==> config.mk <==
export PLATFORM = asap7
export DESIGN_NAME = neuron_mac_sequencer_flat
export DESIGN_NICKNAME = d
export VERILOG_FILES = /design/src/rtl/nn_mac_pkg.sv /design/src/rtl/neuron_mac_sequencer_if.sv /design/src/rtl/neuron_mac_sequencer.sv /design/src/flat_wrapper.sv
export SDC_FILE = /design/constraint.sdc
export NUM_CORES = 1
export LEC_CHECK = 0
export BUFFER_PORTS_ARGS = -buffer_cell BUFx4_ASAP7_75t_R
export CORE_UTILIZATION = 49
export CORNER = BC
export DETAILED_ROUTE_END_ITERATION = 10
export GPL_TIMING_DRIVEN = 1
export PLACE_DENSITY = 0.76
export SETUP_SLACK_MARGIN = 40.0
export SYNTH_ARGS = -nofsm -noshare
export SYNTH_HDL_FRONTEND = slang
export SYNTH_SLANG_ARGS = --single-unit
==> constraint.sdc <==
# times in ps, capacitances in fF
create_clock -name clock -period 613 [get_ports clock]
set_input_delay 122.6 -clock clock [delete_from_list [all_inputs] [get_ports clock]]
set_output_delay 122.6 -clock clock [all_outputs]
set_load 0.5 [all_outputs]
==> src/rtl/nn_mac_pkg.sv <==
`default_nettype none
// ============================================================================
//  Module   : nn_mac_pkg
//  Brief    : Shared widths, FSM state encoding and sizing helper for the
//             neuron MAC sequencer.
//  Revision : 1.0 - initial release
// ============================================================================
package nn_mac_pkg;

    localparam int DATA_W = 18;
    localparam int ACC_W  = 48;

    typedef enum logic [2:0] {
        IDLE  = 3'd0,
        FETCH = 3'd1,
        LOAD  = 3'd2,
        WAIT  = 3'd3,
        DONE  = 3'd4
    } state_t;

    // Number of bits needed to count 0..value-1 (0 for value<=1).
    function automatic int clog2(input int value);
        int r;
        r = 0;
        for (int i = 0; i < 31; i++) begin
            if ((1 << i) < value) begin
                r = i + 1;
            end
        end
        return r;
    endfunction

endpackage
`default_nettype wire

==> src/rtl/neuron_mac_sequencer_if.sv <==
`default_nettype none
// ============================================================================
//  Module   : neuron_mac_sequencer_if
//  Brief    : Control, memory-read and DSP-operand signals of the sequencer.
//  Revision : 1.0 - initial release
// ============================================================================
interface neuron_mac_sequencer_if
    import nn_mac_pkg::*;
#(
    parameter int ADDR_W = 6
);

    logic                start;
    logic [ACC_W-1:0]    bias;
    logic [ADDR_W-1:0]   idx_addr;
    logic [DATA_W-1:0]   x_rdata;
    logic [DATA_W-1:0]   w_rdata;
    logic [DATA_W-1:0]   mac_a;
    logic [DATA_W-1:0]   mac_b;
    logic [ACC_W-1:0]    mac_c;
    logic [ACC_W-1:0]    mac_p;
    logic                busy;
    logic                out_valid;
    logic [ACC_W-1:0]    sum;

    // Sequencer side
    modport master (
        input  start, bias, x_rdata, w_rdata, mac_p,
        output idx_addr, mac_a, mac_b, mac_c, busy, out_valid, sum
    );

    // Environment side: control, memories, DSP slice and activation stage
    modport slave (
        output start, bias, x_rdata, w_rdata, mac_p,
        input  idx_addr, mac_a, mac_b, mac_c, busy, out_valid, sum
    );

endinterface
`default_nettype wire

==> src/rtl/neuron_mac_sequencer.sv <==
`default_nettype none
// ============================================================================
//  Module   : neuron_mac_sequencer
//  Brief    : Walks N_INPUTS x/w pairs through an external DSP48 MAC slice and
//             strobes out the 48-bit pre-activation sum.
//  Revision : 1.0 - initial release
// ============================================================================
module neuron_mac_sequencer
    import nn_mac_pkg::*;
#(
    parameter int N_INPUTS    = 64,
    parameter int MAC_LATENCY = 3,
    parameter int ADDR_W      = 6
) (
    input  logic                   clock,
    input  logic                   reset,
    neuron_mac_sequencer_if.master bus
);

    localparam int WCNT_W = (clog2(MAC_LATENCY) > 0) ? clog2(MAC_LATENCY) : 1;
    localparam logic [ADDR_W-1:0] c_IDX_LAST  = ADDR_W'(N_INPUTS - 1);
    localparam logic [WCNT_W-1:0] c_WCNT_LAST = WCNT_W'(MAC_LATENCY - 1);

    state_t             r_state;
    state_t             w_state_nxt;
    logic [ADDR_W-1:0]  r_idx;
    logic [WCNT_W-1:0]  r_wcnt;
    logic [ACC_W-1:0]   r_acc;
    logic [DATA_W-1:0]  r_mac_a;
    logic [DATA_W-1:0]  r_mac_b;
    logic [ACC_W-1:0]   r_mac_c;
    logic [ACC_W-1:0]   r_sum;
    logic               w_wait_last;
    logic               w_idx_last;

    assign w_wait_last = (r_state == WAIT) && (r_wcnt == c_WCNT_LAST);
    assign w_idx_last  = (r_idx == c_IDX_LAST);

    always_ff @(posedge clock) begin
        if (reset) begin
            r_state <= IDLE;
        end else begin
            r_state <= w_state_nxt;
        end
    end

    always_comb begin
        w_state_nxt = r_state;
        case (r_state)
            IDLE:    if (bus.start) w_state_nxt = FETCH;
            FETCH:   w_state_nxt = LOAD;
            LOAD:    w_state_nxt = WAIT;
            WAIT:    if (w_wait_last) w_state_nxt = w_idx_last ? DONE : FETCH;
            DONE:    w_state_nxt = IDLE;
            default: w_state_nxt = IDLE;
        endcase
    end

    // Operands only move in LOAD, so the product in flight always sees a
    // stable a/b/c and the accumulator feedback through c stays exact.
    always_ff @(posedge clock) begin
        if (reset) begin
            r_idx   <= '0;
            r_wcnt  <= '0;
            r_acc   <= '0;
            r_mac_a <= '0;
            r_mac_b <= '0;
            r_mac_c <= '0;
            r_sum   <= '0;
        end else begin
            case (r_state)
                IDLE: begin
                    if (bus.start) begin
                        r_acc <= bus.bias;
                        r_idx <= '0;
                    end
                end
                LOAD: begin
                    r_mac_a <= bus.x_rdata;
                    r_mac_b <= bus.w_rdata;
                    r_mac_c <= r_acc;
                    r_wcnt  <= '0;
                end
                WAIT: begin
                    r_wcnt <= r_wcnt + 1'b1;
                    if (w_wait_last) begin
                        r_acc <= bus.mac_p;
                        // The sum register is loaded on the edge entering DONE.
                        if (w_idx_last) begin
                            r_sum <= bus.mac_p;
                        end else begin
                            r_idx <= r_idx + 1'b1;
                        end
                    end
                end
                default: begin
                end
            endcase
        end
    end

    assign bus.idx_addr  = r_idx;
    assign bus.mac_a     = r_mac_a;
    assign bus.mac_b     = r_mac_b;
    assign bus.mac_c     = r_mac_c;
    assign bus.sum       = r_sum;
    assign bus.busy      = (r_state != IDLE);
    assign bus.out_valid = (r_state == DONE);

endmodule
`default_nettype wire

==> src/flat_wrapper.sv <==
// flat-port wrapper written by rule: the top's interface ports become plain ports
module neuron_mac_sequencer_flat import nn_mac_pkg::*;
#(
    parameter int N_INPUTS    = 64,
    parameter int MAC_LATENCY = 3,
    parameter int ADDR_W      = 6
)
  (clock, reset, bus_start, bus_bias, bus_x_rdata, bus_w_rdata, bus_mac_p, bus_idx_addr, bus_mac_a, bus_mac_b, bus_mac_c, bus_busy, bus_out_valid, bus_sum);
  neuron_mac_sequencer_if #(.ADDR_W(ADDR_W)) bus_i ();
  input  logic clock;
  input  logic reset;
  input wire logic [$bits(bus_i.start)-1:0] bus_start;
  input wire logic [$bits(bus_i.bias)-1:0] bus_bias;
  input wire logic [$bits(bus_i.x_rdata)-1:0] bus_x_rdata;
  input wire logic [$bits(bus_i.w_rdata)-1:0] bus_w_rdata;
  input wire logic [$bits(bus_i.mac_p)-1:0] bus_mac_p;
  output wire logic [$bits(bus_i.idx_addr)-1:0] bus_idx_addr;
  output wire logic [$bits(bus_i.mac_a)-1:0] bus_mac_a;
  output wire logic [$bits(bus_i.mac_b)-1:0] bus_mac_b;
  output wire logic [$bits(bus_i.mac_c)-1:0] bus_mac_c;
  output wire logic [$bits(bus_i.busy)-1:0] bus_busy;
  output wire logic [$bits(bus_i.out_valid)-1:0] bus_out_valid;
  output wire logic [$bits(bus_i.sum)-1:0] bus_sum;
  assign bus_i.start = bus_start;
  assign bus_i.bias = bus_bias;
  assign bus_i.x_rdata = bus_x_rdata;
  assign bus_i.w_rdata = bus_w_rdata;
  assign bus_i.mac_p = bus_mac_p;
  assign bus_idx_addr = bus_i.idx_addr;
  assign bus_mac_a = bus_i.mac_a;
  assign bus_mac_b = bus_i.mac_b;
  assign bus_mac_c = bus_i.mac_c;
  assign bus_busy = bus_i.busy;
  assign bus_out_valid = bus_i.out_valid;
  assign bus_sum = bus_i.sum;
  neuron_mac_sequencer #(.N_INPUTS(N_INPUTS), .MAC_LATENCY(MAC_LATENCY), .ADDR_W(ADDR_W)) u_core (.clock(clock), .reset(reset), .bus(bus_i));
endmodule
==> flow_summary_export.csv, run 1 <==
group,metric,value,unit
synthesis,synth_area_leaders,"DFFHQNx1 (46%), OA211x2 (18%), INVx1 (5.3%)",
placed_design,dpl_cell_area,147.1,um2
floorplanning,core_area,246.1,um2
pwr,power_density,7773,nW/um2
setup_path,worstPathBufferInverterCount,1,
sta,holdWs,51.45,ps
setup_path,reg2reg_from,"u_core.r_state[0]",
sta,setup_tns,0,ps
global_routing,overflow,0,
clock_network,insertion_delay,64,ps
synthesis,synth_largest_area_cell,"DFFHQNx1",
global_routing,grt_pass1_wl,4298,um
setup_path,slowest_stage,"NOR2x2",
setup_path,slowest_delay,72,ps
detailed_routing,dr.first_iter.drc_count,219,
run_status,status,"finished clean",
global_routing,grt_usage,0.1034,
sta,slew_violations,0,
detailed_routing,wl_per_cell,2.156,um
floorplanning,start_util,0.4952,
sta,period_needed,380.1,ps
synthesis,syn-mean-instance-area,0.1295,um2
detailed_routing,drc,0,
hold_path,min_from,"u_core.bus.mac_c[1]",
synthesis,ys_seq_elements,191,
pwr,power.leakage,0.1033,uW
hold_path,min_to,"u_core.bus.mac_c[1]",
synthesis,yosysUniqueCellTypes,29,
detailed_routing,via_per_inst,7.192,
floorplanning,die_y,17.77,um
placed_design,dp_cells,1247,
synthesis,synthArstFlopShare,0,
synthesis,ys.flop_type,"DFFHQNx1",
floorplanning,fp.dieW,17.77,um
setup_path,crit_arrival,432,ps
setup_path,worstSetupPathType,"flip-flop to flip-flop",
placed_design,post-dp-hpwl,1867,um
sta,grt_setup_unrepaired,"no",
cells_and_area,fin_nets,1285,
cells_and_area,drive_gt1_frac,0.4746,
detailed_routing,antenna_left,0,
clock_network,postCtsSetupRepairBufs,0,
detailed_routing,routed_wl,2757,um
synthesis,ys_warn_count,1,
setup_path,reg2reg_depth,5,
setup_path,cp-start-kind,"flip-flop",
clock_network,cts_tree,"built",
setup_path,crit_family,"simple AND/OR/NAND/NOR gates",
clock_network,cts_root_buf,"BUFx4",
global_routing,gr-usage-m3,0.1817,
placed_design,gp_congestion,0.5429,
floorplanning,die_area,315.8,um2
clock_network,post_cts_resized,0,
synthesis,syn-cell-area,121.9,um2
clock_network,hold_buffers,0,
global_routing,grt_pass1_vias,8492,
placed_design,port_buffers,274,
cells_and_area,final_cells,1279,
setup_path,reg2reg_to,"u_core.r_acc[42]",
clock_network,cts-htree-levels,4,
clock_network,cts.sinks,191,
setup_path,crit_start,"u_core.r_state[0]",
clock_network,path_clk_slew,16,ps
sta,worst_pin_slew,260.3,ps
synthesis,yosysTopAreaCellShare,0.4570,
sta,slew_headroom,0.1865,
floorplanning,num_rows,58,
cells_and_area,multiInputGateArea,53.04,um2
sta,hold_violations,0,
global_routing,grt_max_degree,133,
cells_and_area,final-seq-area,55.70,um2
detailed_routing,drtPass1Iterations,4,
sta,worst_slack,232.9,ps
global_routing,grt-busiest-layer,"M2",
clock_network,cts_buffers,17,
flow_run,max_cap_viol_count,0,
clock_network,clock_path_buffers,2,
sta,max_freq,2.631,GHz
synthesis,synth_common_cells,"DFFHQNx1 (191), OA211x2 (184), INVx1 (147), BUFx2 (81), AND3x1 (57)",
global_routing,grt_util_m2,0.2438,
setup_path,path_max_fanout,82,
hold_path,min_path_type,"flip-flop to flip-flop",
pwr,vdd_drop_max,3219,uV
cells_and_area,postLayoutCellArea,154.2,um2
cells_and_area,syn_to_final_growth,26.51,%
synthesis,syn_nets,1076,
setup_path,rrSetupSlack,233,ps
global_routing,m4_usage,0.04415,
placed_design,pre_cts_slack,250.1,ps
hold_path,whs_path_depth,2,
sta,clock_skew,4.174,ps
synthesis,syn_inst,941,
setup_path,crit_required,665,ps
sta,final-setup-viol-count,0,
synthesis,synth.most_common_cell,"DFFHQNx1",
floorplanning,pin_count,275,
synthesis,seq_area_frac_synth,0.4570,
detailed_routing,vias,9199,
setup_path,crit_chain,"NOR2x2 -> NAND2x2 -> BUFx3 -> AO21x1 -> OA211x2",
setup_path,critPathCaptureType,"flip-flop",
sta,fin_crit_sh,0.6201,
cells_and_area,diodes,0,
cells_and_area,num-fill-cells,1316,
-- routing by layer --
metal | wire, um | up-vias
M1 | - | 3630
M2 | 1049 | 4779
M3 | 1204 | 625
M4 | 346 | 165
M5 | 156 | 0
M6 | 0 | 0
M7 | 0 | -
-- kinds of logic (layout without fill, tap and decap cells) --
kind of cell	count (synthesis)	count (layout)	share of synthesized area
AO/OA/AOI/OAI	293	293	0.2726
buffers and inverters	237	459	0.1086
flip-flops	191	191	0.4570
AND/OR/NAND/NOR	220	220	0.1618
-- how the worst max path moves through the flow --
| stage | end | cells after the start |
|---|---|---|
| final | u_core.r_acc[42] | 5 |
| after global routing | u_core.r_acc[43] | 5 |
| after CTS | bus_busy | 4 |
| after detailed placement | u_core.bus.idx_addr[1] | 5 |
| after global placement | u_core.bus.idx_addr[1] | 5 |
| after floorplan | bus_out_valid | 5 |
-- worst reg2reg max path: cells and delay by family, from the launching register on --
family          cells  stage delay (ps)
compound gates      2              123
simple gates        2              136
flops               1               62
buf+inv             1               49
-- flip-flops by register name (all words and copies together), names as in the netlist --
register	cells
u_core.bus.idx_addr	6
u_core.bus.mac_a	18
u_core.bus.mac_b	18
u_core.bus.mac_c	48
u_core.bus.sum	48
u_core.r_acc	48
u_core.r_state	3
u_core.r_wcnt	2
-- where the power goes --
part / internal [uW] / switching [uW]
registers: 522 / 20.0
logic: 134 / 83.1
clock network: 237 / 202
-- through the flow --
stage	total power (uW)	util
2_1_floorplan	691.0	-
5_1_grt	1227	0.6265
3_3_place_gp	773.7	0.5979
4_1_cts	1202	0.6265
6_report	1198	0.6265
3_5_place_dp	775.0	0.5979
-- layout make-up --
class	instances	area share
sequential	191	0.3613
tap	116	0.02194
clock buffer	22	0.03102
timing repair buffer	280	0.1852
clock inverter	10	0.01466
multi-input combinational	513	0.3441
inverter	147	0.04190
-- cells in the final DEF (no fill, tap or decap), types with 6 or more instances in the layout --
cell and n:
AND3x1 56, BUFx10 16, INVx1 145, AND2x2 6
OAI21x1 48, AO21x1 49, OR3x1 55, DFFHQNx1 191
OR2x2 37, BUFx4 275, OA211x2 184, NAND2x1 49
Note: power is estimated with default switching activity, not from simulation.
==> run 2: changes to the inputs <==
==> constraint.sdc (replaced) <==
# times in ps, capacitances in fF
create_clock -name clock -period 390 [get_ports clock]
set_input_delay 78 -clock clock [delete_from_list [all_inputs] [get_ports clock]]
set_output_delay 78 -clock clock [all_outputs]
set_load 0.5 [all_outputs]
==> run 2 against run 1 <==
Clock-buffer cell count decreased by 2. Register-to-register slack got worse by 130 ps. First-iteration DRC count increased by 43%. Routed wire length grew 1.8%. Final cell count rose by 0.86%. Critical path type is now flip-flop to output port.
==> flow_summary_export.csv, run 2 (synthesis gave the netlist of run 1 again) <==
group,metric,value,unit
run_status,status,"finished clean",
sta,slew_violations,0,
floorplanning,fp.dieW,17.77,um
floorplanning,pin_count,275,
pwr,power_density,11650,nW/um2
cells_and_area,multiInputGateArea,53.04,um2
detailed_routing,m4_length,348,um
global_routing,overflow,0,
setup_path,crit_required,312,ps
floorplanning,core_area,246.1,um2
global_routing,grt_pass1_vias,8609,
setup_path,rrSetupSlack,99,ps
setup_path,reg2reg_from,"u_core.r_state[0]",
pwr,vdd_drop_max,3947,uV
sta,clock_skew,5.309,ps
sta,period_needed,307.8,ps
floorplanning,die_y,17.77,um
placed_design,post-dp-hpwl,1972,um
cells_and_area,final_cell_mix,"BUFx4 (275), DFFHQNx1 (191), OA211x2 (184)",
cells_and_area,syn_to_final_growth,26.58,%
sta,slew_headroom,0.3930,
detailed_routing,antenna_left,0,
detailed_routing,wl_m3,1225,um
clock_network,hold_buffers,0,
detailed_routing,vias,9387,
cells_and_area,fin_nets,1296,
floorplanning,num_rows,58,
detailed_routing,wl_per_cell,2.177,um
hold_path,min_to,"u_core.bus.idx_addr[0]",
cells_and_area,diodes,0,
detailed_routing,dr.first_iter.drc_count,313,
clock_network,cts-htree-levels,4,
detailed_routing,drc,0,
floorplanning,start_util,0.4952,
clock_network,clock_path_buffers,2,
clock_network,cts_buffers,17,
cells_and_area,drive_gt1_frac,0.4796,
placed_design,pre_cts_slack,105.8,ps
hold_path,min_from,"reset",
clock_network,cts_tree,"built",
sta,worst_pin_slew,194.2,ps
placed_design,port_buffers,274,
cells_and_area,num-fill-cells,1283,
detailed_routing,routed_wl,2808,um
global_routing,grt_pass1_wl,4353,um
floorplanning,die_area,315.8,um2
detailed_routing,via_per_inst,7.277,
setup_path,crit_arrival,230,ps
sta,grt_setup_unrepaired,"no",
sta,max_freq,3.249,GHz
setup_path,reg2reg_depth,4,
clock_network,cts_root_buf,"BUFx4",
sta,final-setup-viol-count,0,
detailed_routing,drtPass1Iterations,4,
clock_network,postCtsSetupRepairBufs,0,
clock_network,path_clk_slew,15,ps
pwr,power.leakage,0.1037,uW
clock_network,insertion_delay,66,ps
hold_path,min_path_type,"input pin to flip-flop",
setup_path,critPathCaptureType,"output port",
setup_path,path_max_fanout,55,
sta,worst_slack,82.24,ps
setup_path,reg2reg_to,"u_core.r_acc[3]",
cells_and_area,final-seq-area,55.70,um2
global_routing,grt_usage,0.1055,
sta,setup_tns,0,ps
setup_path,worstSetupPathType,"flip-flop to output port",
global_routing,grt_max_degree,72,
setup_path,cp-start-kind,"flip-flop",
flow_run,max_cap_viol_count,0,
placed_design,gp_congestion,0.5565,
sta,hold_violations,0,
sta,fin_crit_sh,0.7891,
detailed_routing,wl_m2,1103,um
clock_network,post_cts_resized,0,
clock_network,cts.sinks,191,
hold_path,whs_path_depth,2,
cells_and_area,layout_commonest_cell,"BUFx4",
[run 2: final cells by class]
type / count / area share
clock inverter: 12 / 0.01427
tap: 116 / 0.02193
multi-input combinational: 513 / 0.3439
clock buffer: 20 / 0.02457
timing repair buffer: 291 / 0.1924
inverter: 147 / 0.04187
sequential: 191 / 0.3611
[run 2: power by group]
group	switching [uW]	internal [uW]	total, uW	leakage (uW)
Sequential	31.9	822	853	0.0312
Clock	313	297	610	0.00474
Combinational	132	201	333	0.0678
[run 2: how the worst max path moves through the flow]
stage | from | end | cells past startpoint
after floorplan | u_core.r_state[2] | bus_out_valid | 5
after global placement | u_core.r_state[0] | u_core.r_acc[10] | 4
after detailed placement | u_core.r_state[0] | u_core.r_acc[11] | 4
after CTS | u_core.r_state[2] | bus_out_valid | 4
after global routing | u_core.r_state[2] | bus_out_valid | 4
final | u_core.r_state[2] | bus_out_valid | 4
[run 2: per-layer routing]
layer	up-vias	global-route usage	part of all wire
M6	0	0	0
M1	3652	-	-
M5	0	0.03297	0.046
M2	4923	0.2523	0.39
M3	660	0.1877	0.44
M4	152	0.04955	0.12
M7	-	0	0
[run 2: critical path, cell delays in order, from the launching register on]
cell and delay (ps):
DFFHQNx1 73, INVx2 14, BUFx6f 27, AND2x2 30
BUFx4 18
[run 2: stage by stage]
step,util,power (uW),cells,hold slack [ps],area [um2]
3_5_place_dp,0.6025,1212,1258,51.02,148.3
3_3_place_gp,0.6025,1210,1258,50.98,148.3
5_1_grt,0.6269,1841,1290,29.05,154.3
4_1_cts,0.6269,1804,1290,29.04,154.3
2_1_floorplan,-,1086,941,50.59,121.9
6_report,0.6269,1797,1290,32.52,154.3
==> run 3: changes to the inputs <==
==> constraint.sdc (replaced) <==
# times in ps, capacitances in fF
create_clock -name clock -period 310 [get_ports clock]
set_input_delay 62 -clock clock [delete_from_list [all_inputs] [get_ports clock]]
set_output_delay 62 -clock clock [all_outputs]
set_load 0.5 [all_outputs]
==> run 3 against run 2 <==
Setup slack worse by 32 ps. First-iteration DRC count decreased by 0.32%. Register-to-register slack got worse by 36 ps. Die area stayed put. Clock-buffer cell count unchanged. Flip-flop and latch count did not move. Sequential share of layout area decreased by 0.11 points. Critical endpoint is now bus_busy.
==> flow_summary_export.csv, run 3 (synthesis gave the netlist of run 1 again) <==
group,metric,value,unit
clock_network,cts-htree-levels,4,
setup_path,path_max_fanout,18,
hold_path,min_from,"reset",
flow_run,max_cap_viol_count,0,
clock_network,cts.sinks,191,
placed_design,port_buffers,274,
sta,setup_tns,0,ps
global_routing,grt_pass1_vias,8383,
detailed_routing,via_per_inst,7.239,
clock_network,cts_tree,"built",
setup_path,crit_required,248,ps
detailed_routing,drc,0,
cells_and_area,diodes,0,
floorplanning,fp.dieW,17.77,um
sta,slew_violations,0,
detailed_routing,m4_length,331,um
floorplanning,core_area,246.1,um2
setup_path,worstSetupPathType,"flip-flop to output port",
clock_network,cts_root_buf,"BUFx4",
clock_network,clock_path_buffers,2,
pwr,vdd_drop_max,5222,uV
detailed_routing,dr.first_iter.drc_count,312,
detailed_routing,wl_m3,1225,um
floorplanning,pin_count,275,
placed_design,dpl_cell_area,148.8,um2
global_routing,overflow,0,
sta,hold_violations,0,
cells_and_area,fin_nets,1303,
sta,worst_pin_slew,125.5,ps
sta,grt_setup_unrepaired,"no",
setup_path,reg2reg_to,"u_core.r_acc[27]",
placed_design,pre_cts_slack,65.64,ps
sta,clock_skew,4.171,ps
global_routing,grt_usage,0.1047,
sta,fin_crit_sh,0.8370,
cells_and_area,syn_to_final_growth,26.96,%
detailed_routing,antenna_left,0,
sta,period_needed,259.5,ps
setup_path,crit_arrival,197,ps
sta,final-setup-viol-count,0,
pwr,power.leakage,0.1047,uW
detailed_routing,wl_per_cell,2.163,um
sta,worst_slack,50.54,ps
floorplanning,start_util,0.4952,
detailed_routing,vias,9382,
run_status,status,"finished clean",
cells_and_area,postLayoutCellArea,154.7,um2
hold_path,min_to,"u_core.bus.idx_addr[0]",
global_routing,grt_max_degree,50,
setup_path,cp-start-kind,"flip-flop",
clock_network,insertion_delay,64,ps
sta,holdWs,14.48,ps
setup_path,reg2reg_from,"u_core.r_state[0]",
cells_and_area,final_cell_mix,"BUFx4 (275), DFFHQNx1 (191), OA211x2 (184)",
floorplanning,die_y,17.77,um
setup_path,critPathCaptureType,"output port",
cells_and_area,drive_gt1_frac,0.4814,
pwr,power_density,14750,nW/um2
setup_path,reg2reg_depth,4,
sta,max_freq,3.854,GHz
floorplanning,num_rows,58,
cells_and_area,layout_commonest_cell,"BUFx4",
detailed_routing,drtPass1Iterations,4,
placed_design,post-dp-hpwl,1991,um
hold_path,min_path_type,"input pin to flip-flop",
sta,slew_headroom,0.6078,
detailed_routing,wl_m2,1112,um
clock_network,cts_buffers,17,
global_routing,grt_pass1_wl,4354,um
setup_path,rrSetupSlack,62,ps
clock_network,path_clk_slew,14,ps
clock_network,post_cts_resized,0,
detailed_routing,routed_wl,2803,um
hold_path,whs_path_depth,2,
pwr,p_total,2281,uW
floorplanning,die_area,315.8,um2
placed_design,gp_congestion,0.5420,
==> run 3: how the worst max path moves through the flow <==
stage	from	to	slack, ps
floorplan	u_core.r_state[2]	bus_out_valid	108
global placement	bus_start	u_core.r_acc[4]	68
detailed placement	u_core.r_state[0]	u_core.r_acc[19]	66
CTS	u_core.r_state[2]	bus_busy	48
global route	u_core.r_state[2]	bus_busy	42
finish	u_core.r_state[2]	bus_busy	51
==> run 3: cell type report <==
| cell class | count | area [um2] |
|---|---|---|
| timing repair buffer | 297 | 30.27 |
| clock inverter | 11 | 1.779 |
| inverter | 147 | 6.459 |
| multi-input combinational | 514 | 53.13 |
| fill | 1255 | 91.37 |
| sequential | 191 | 55.70 |
| clock buffer | 20 | 3.995 |
| tap | 116 | 3.383 |
==> run 3: metrics by stage <==
stage	instances	utilization
after global routing	1296	0.6287
after detailed placement	1264	0.6049
after global placement	1264	0.6049
final	1296	0.6287
after CTS	1295	0.6283
after floorplan	941	-
==> run 3: worst max-delay path: stages (launching register included) <==
cell and delay [ps]:
DFFHQNx1 52, BUFx3 30, AND3x1 26, INVx1 6
BUFx4 18
==> run 3: report_power, final <==
group / internal [uW] / switching, uW / leakage [uW]
Sequential: 1030 / 40.0 / 0.0312
Clock: 394 / 396 / 0.00496
Combinational: 251 / 167 / 0.0686
==> run 3: repair_timing <==
action	CTS	global route
setup buffers	0	0
setup endpoints to repair	0	9
hold buffers	0	0
endpoints found under the hold margin	0	0
==> run 3: metal layers <==
layer | part of all wire | GRT usage | up-vias
M1 | - | - | 3666
M6 | 0 | 0 | 0
M7 | 0 | 0 | -
M4 | 0.12 | 0.04611 | 153
M3 | 0.44 | 0.1863 | 619
M2 | 0.40 | 0.2494 | 4944
M5 | 0.047 | 0.03627 | 0
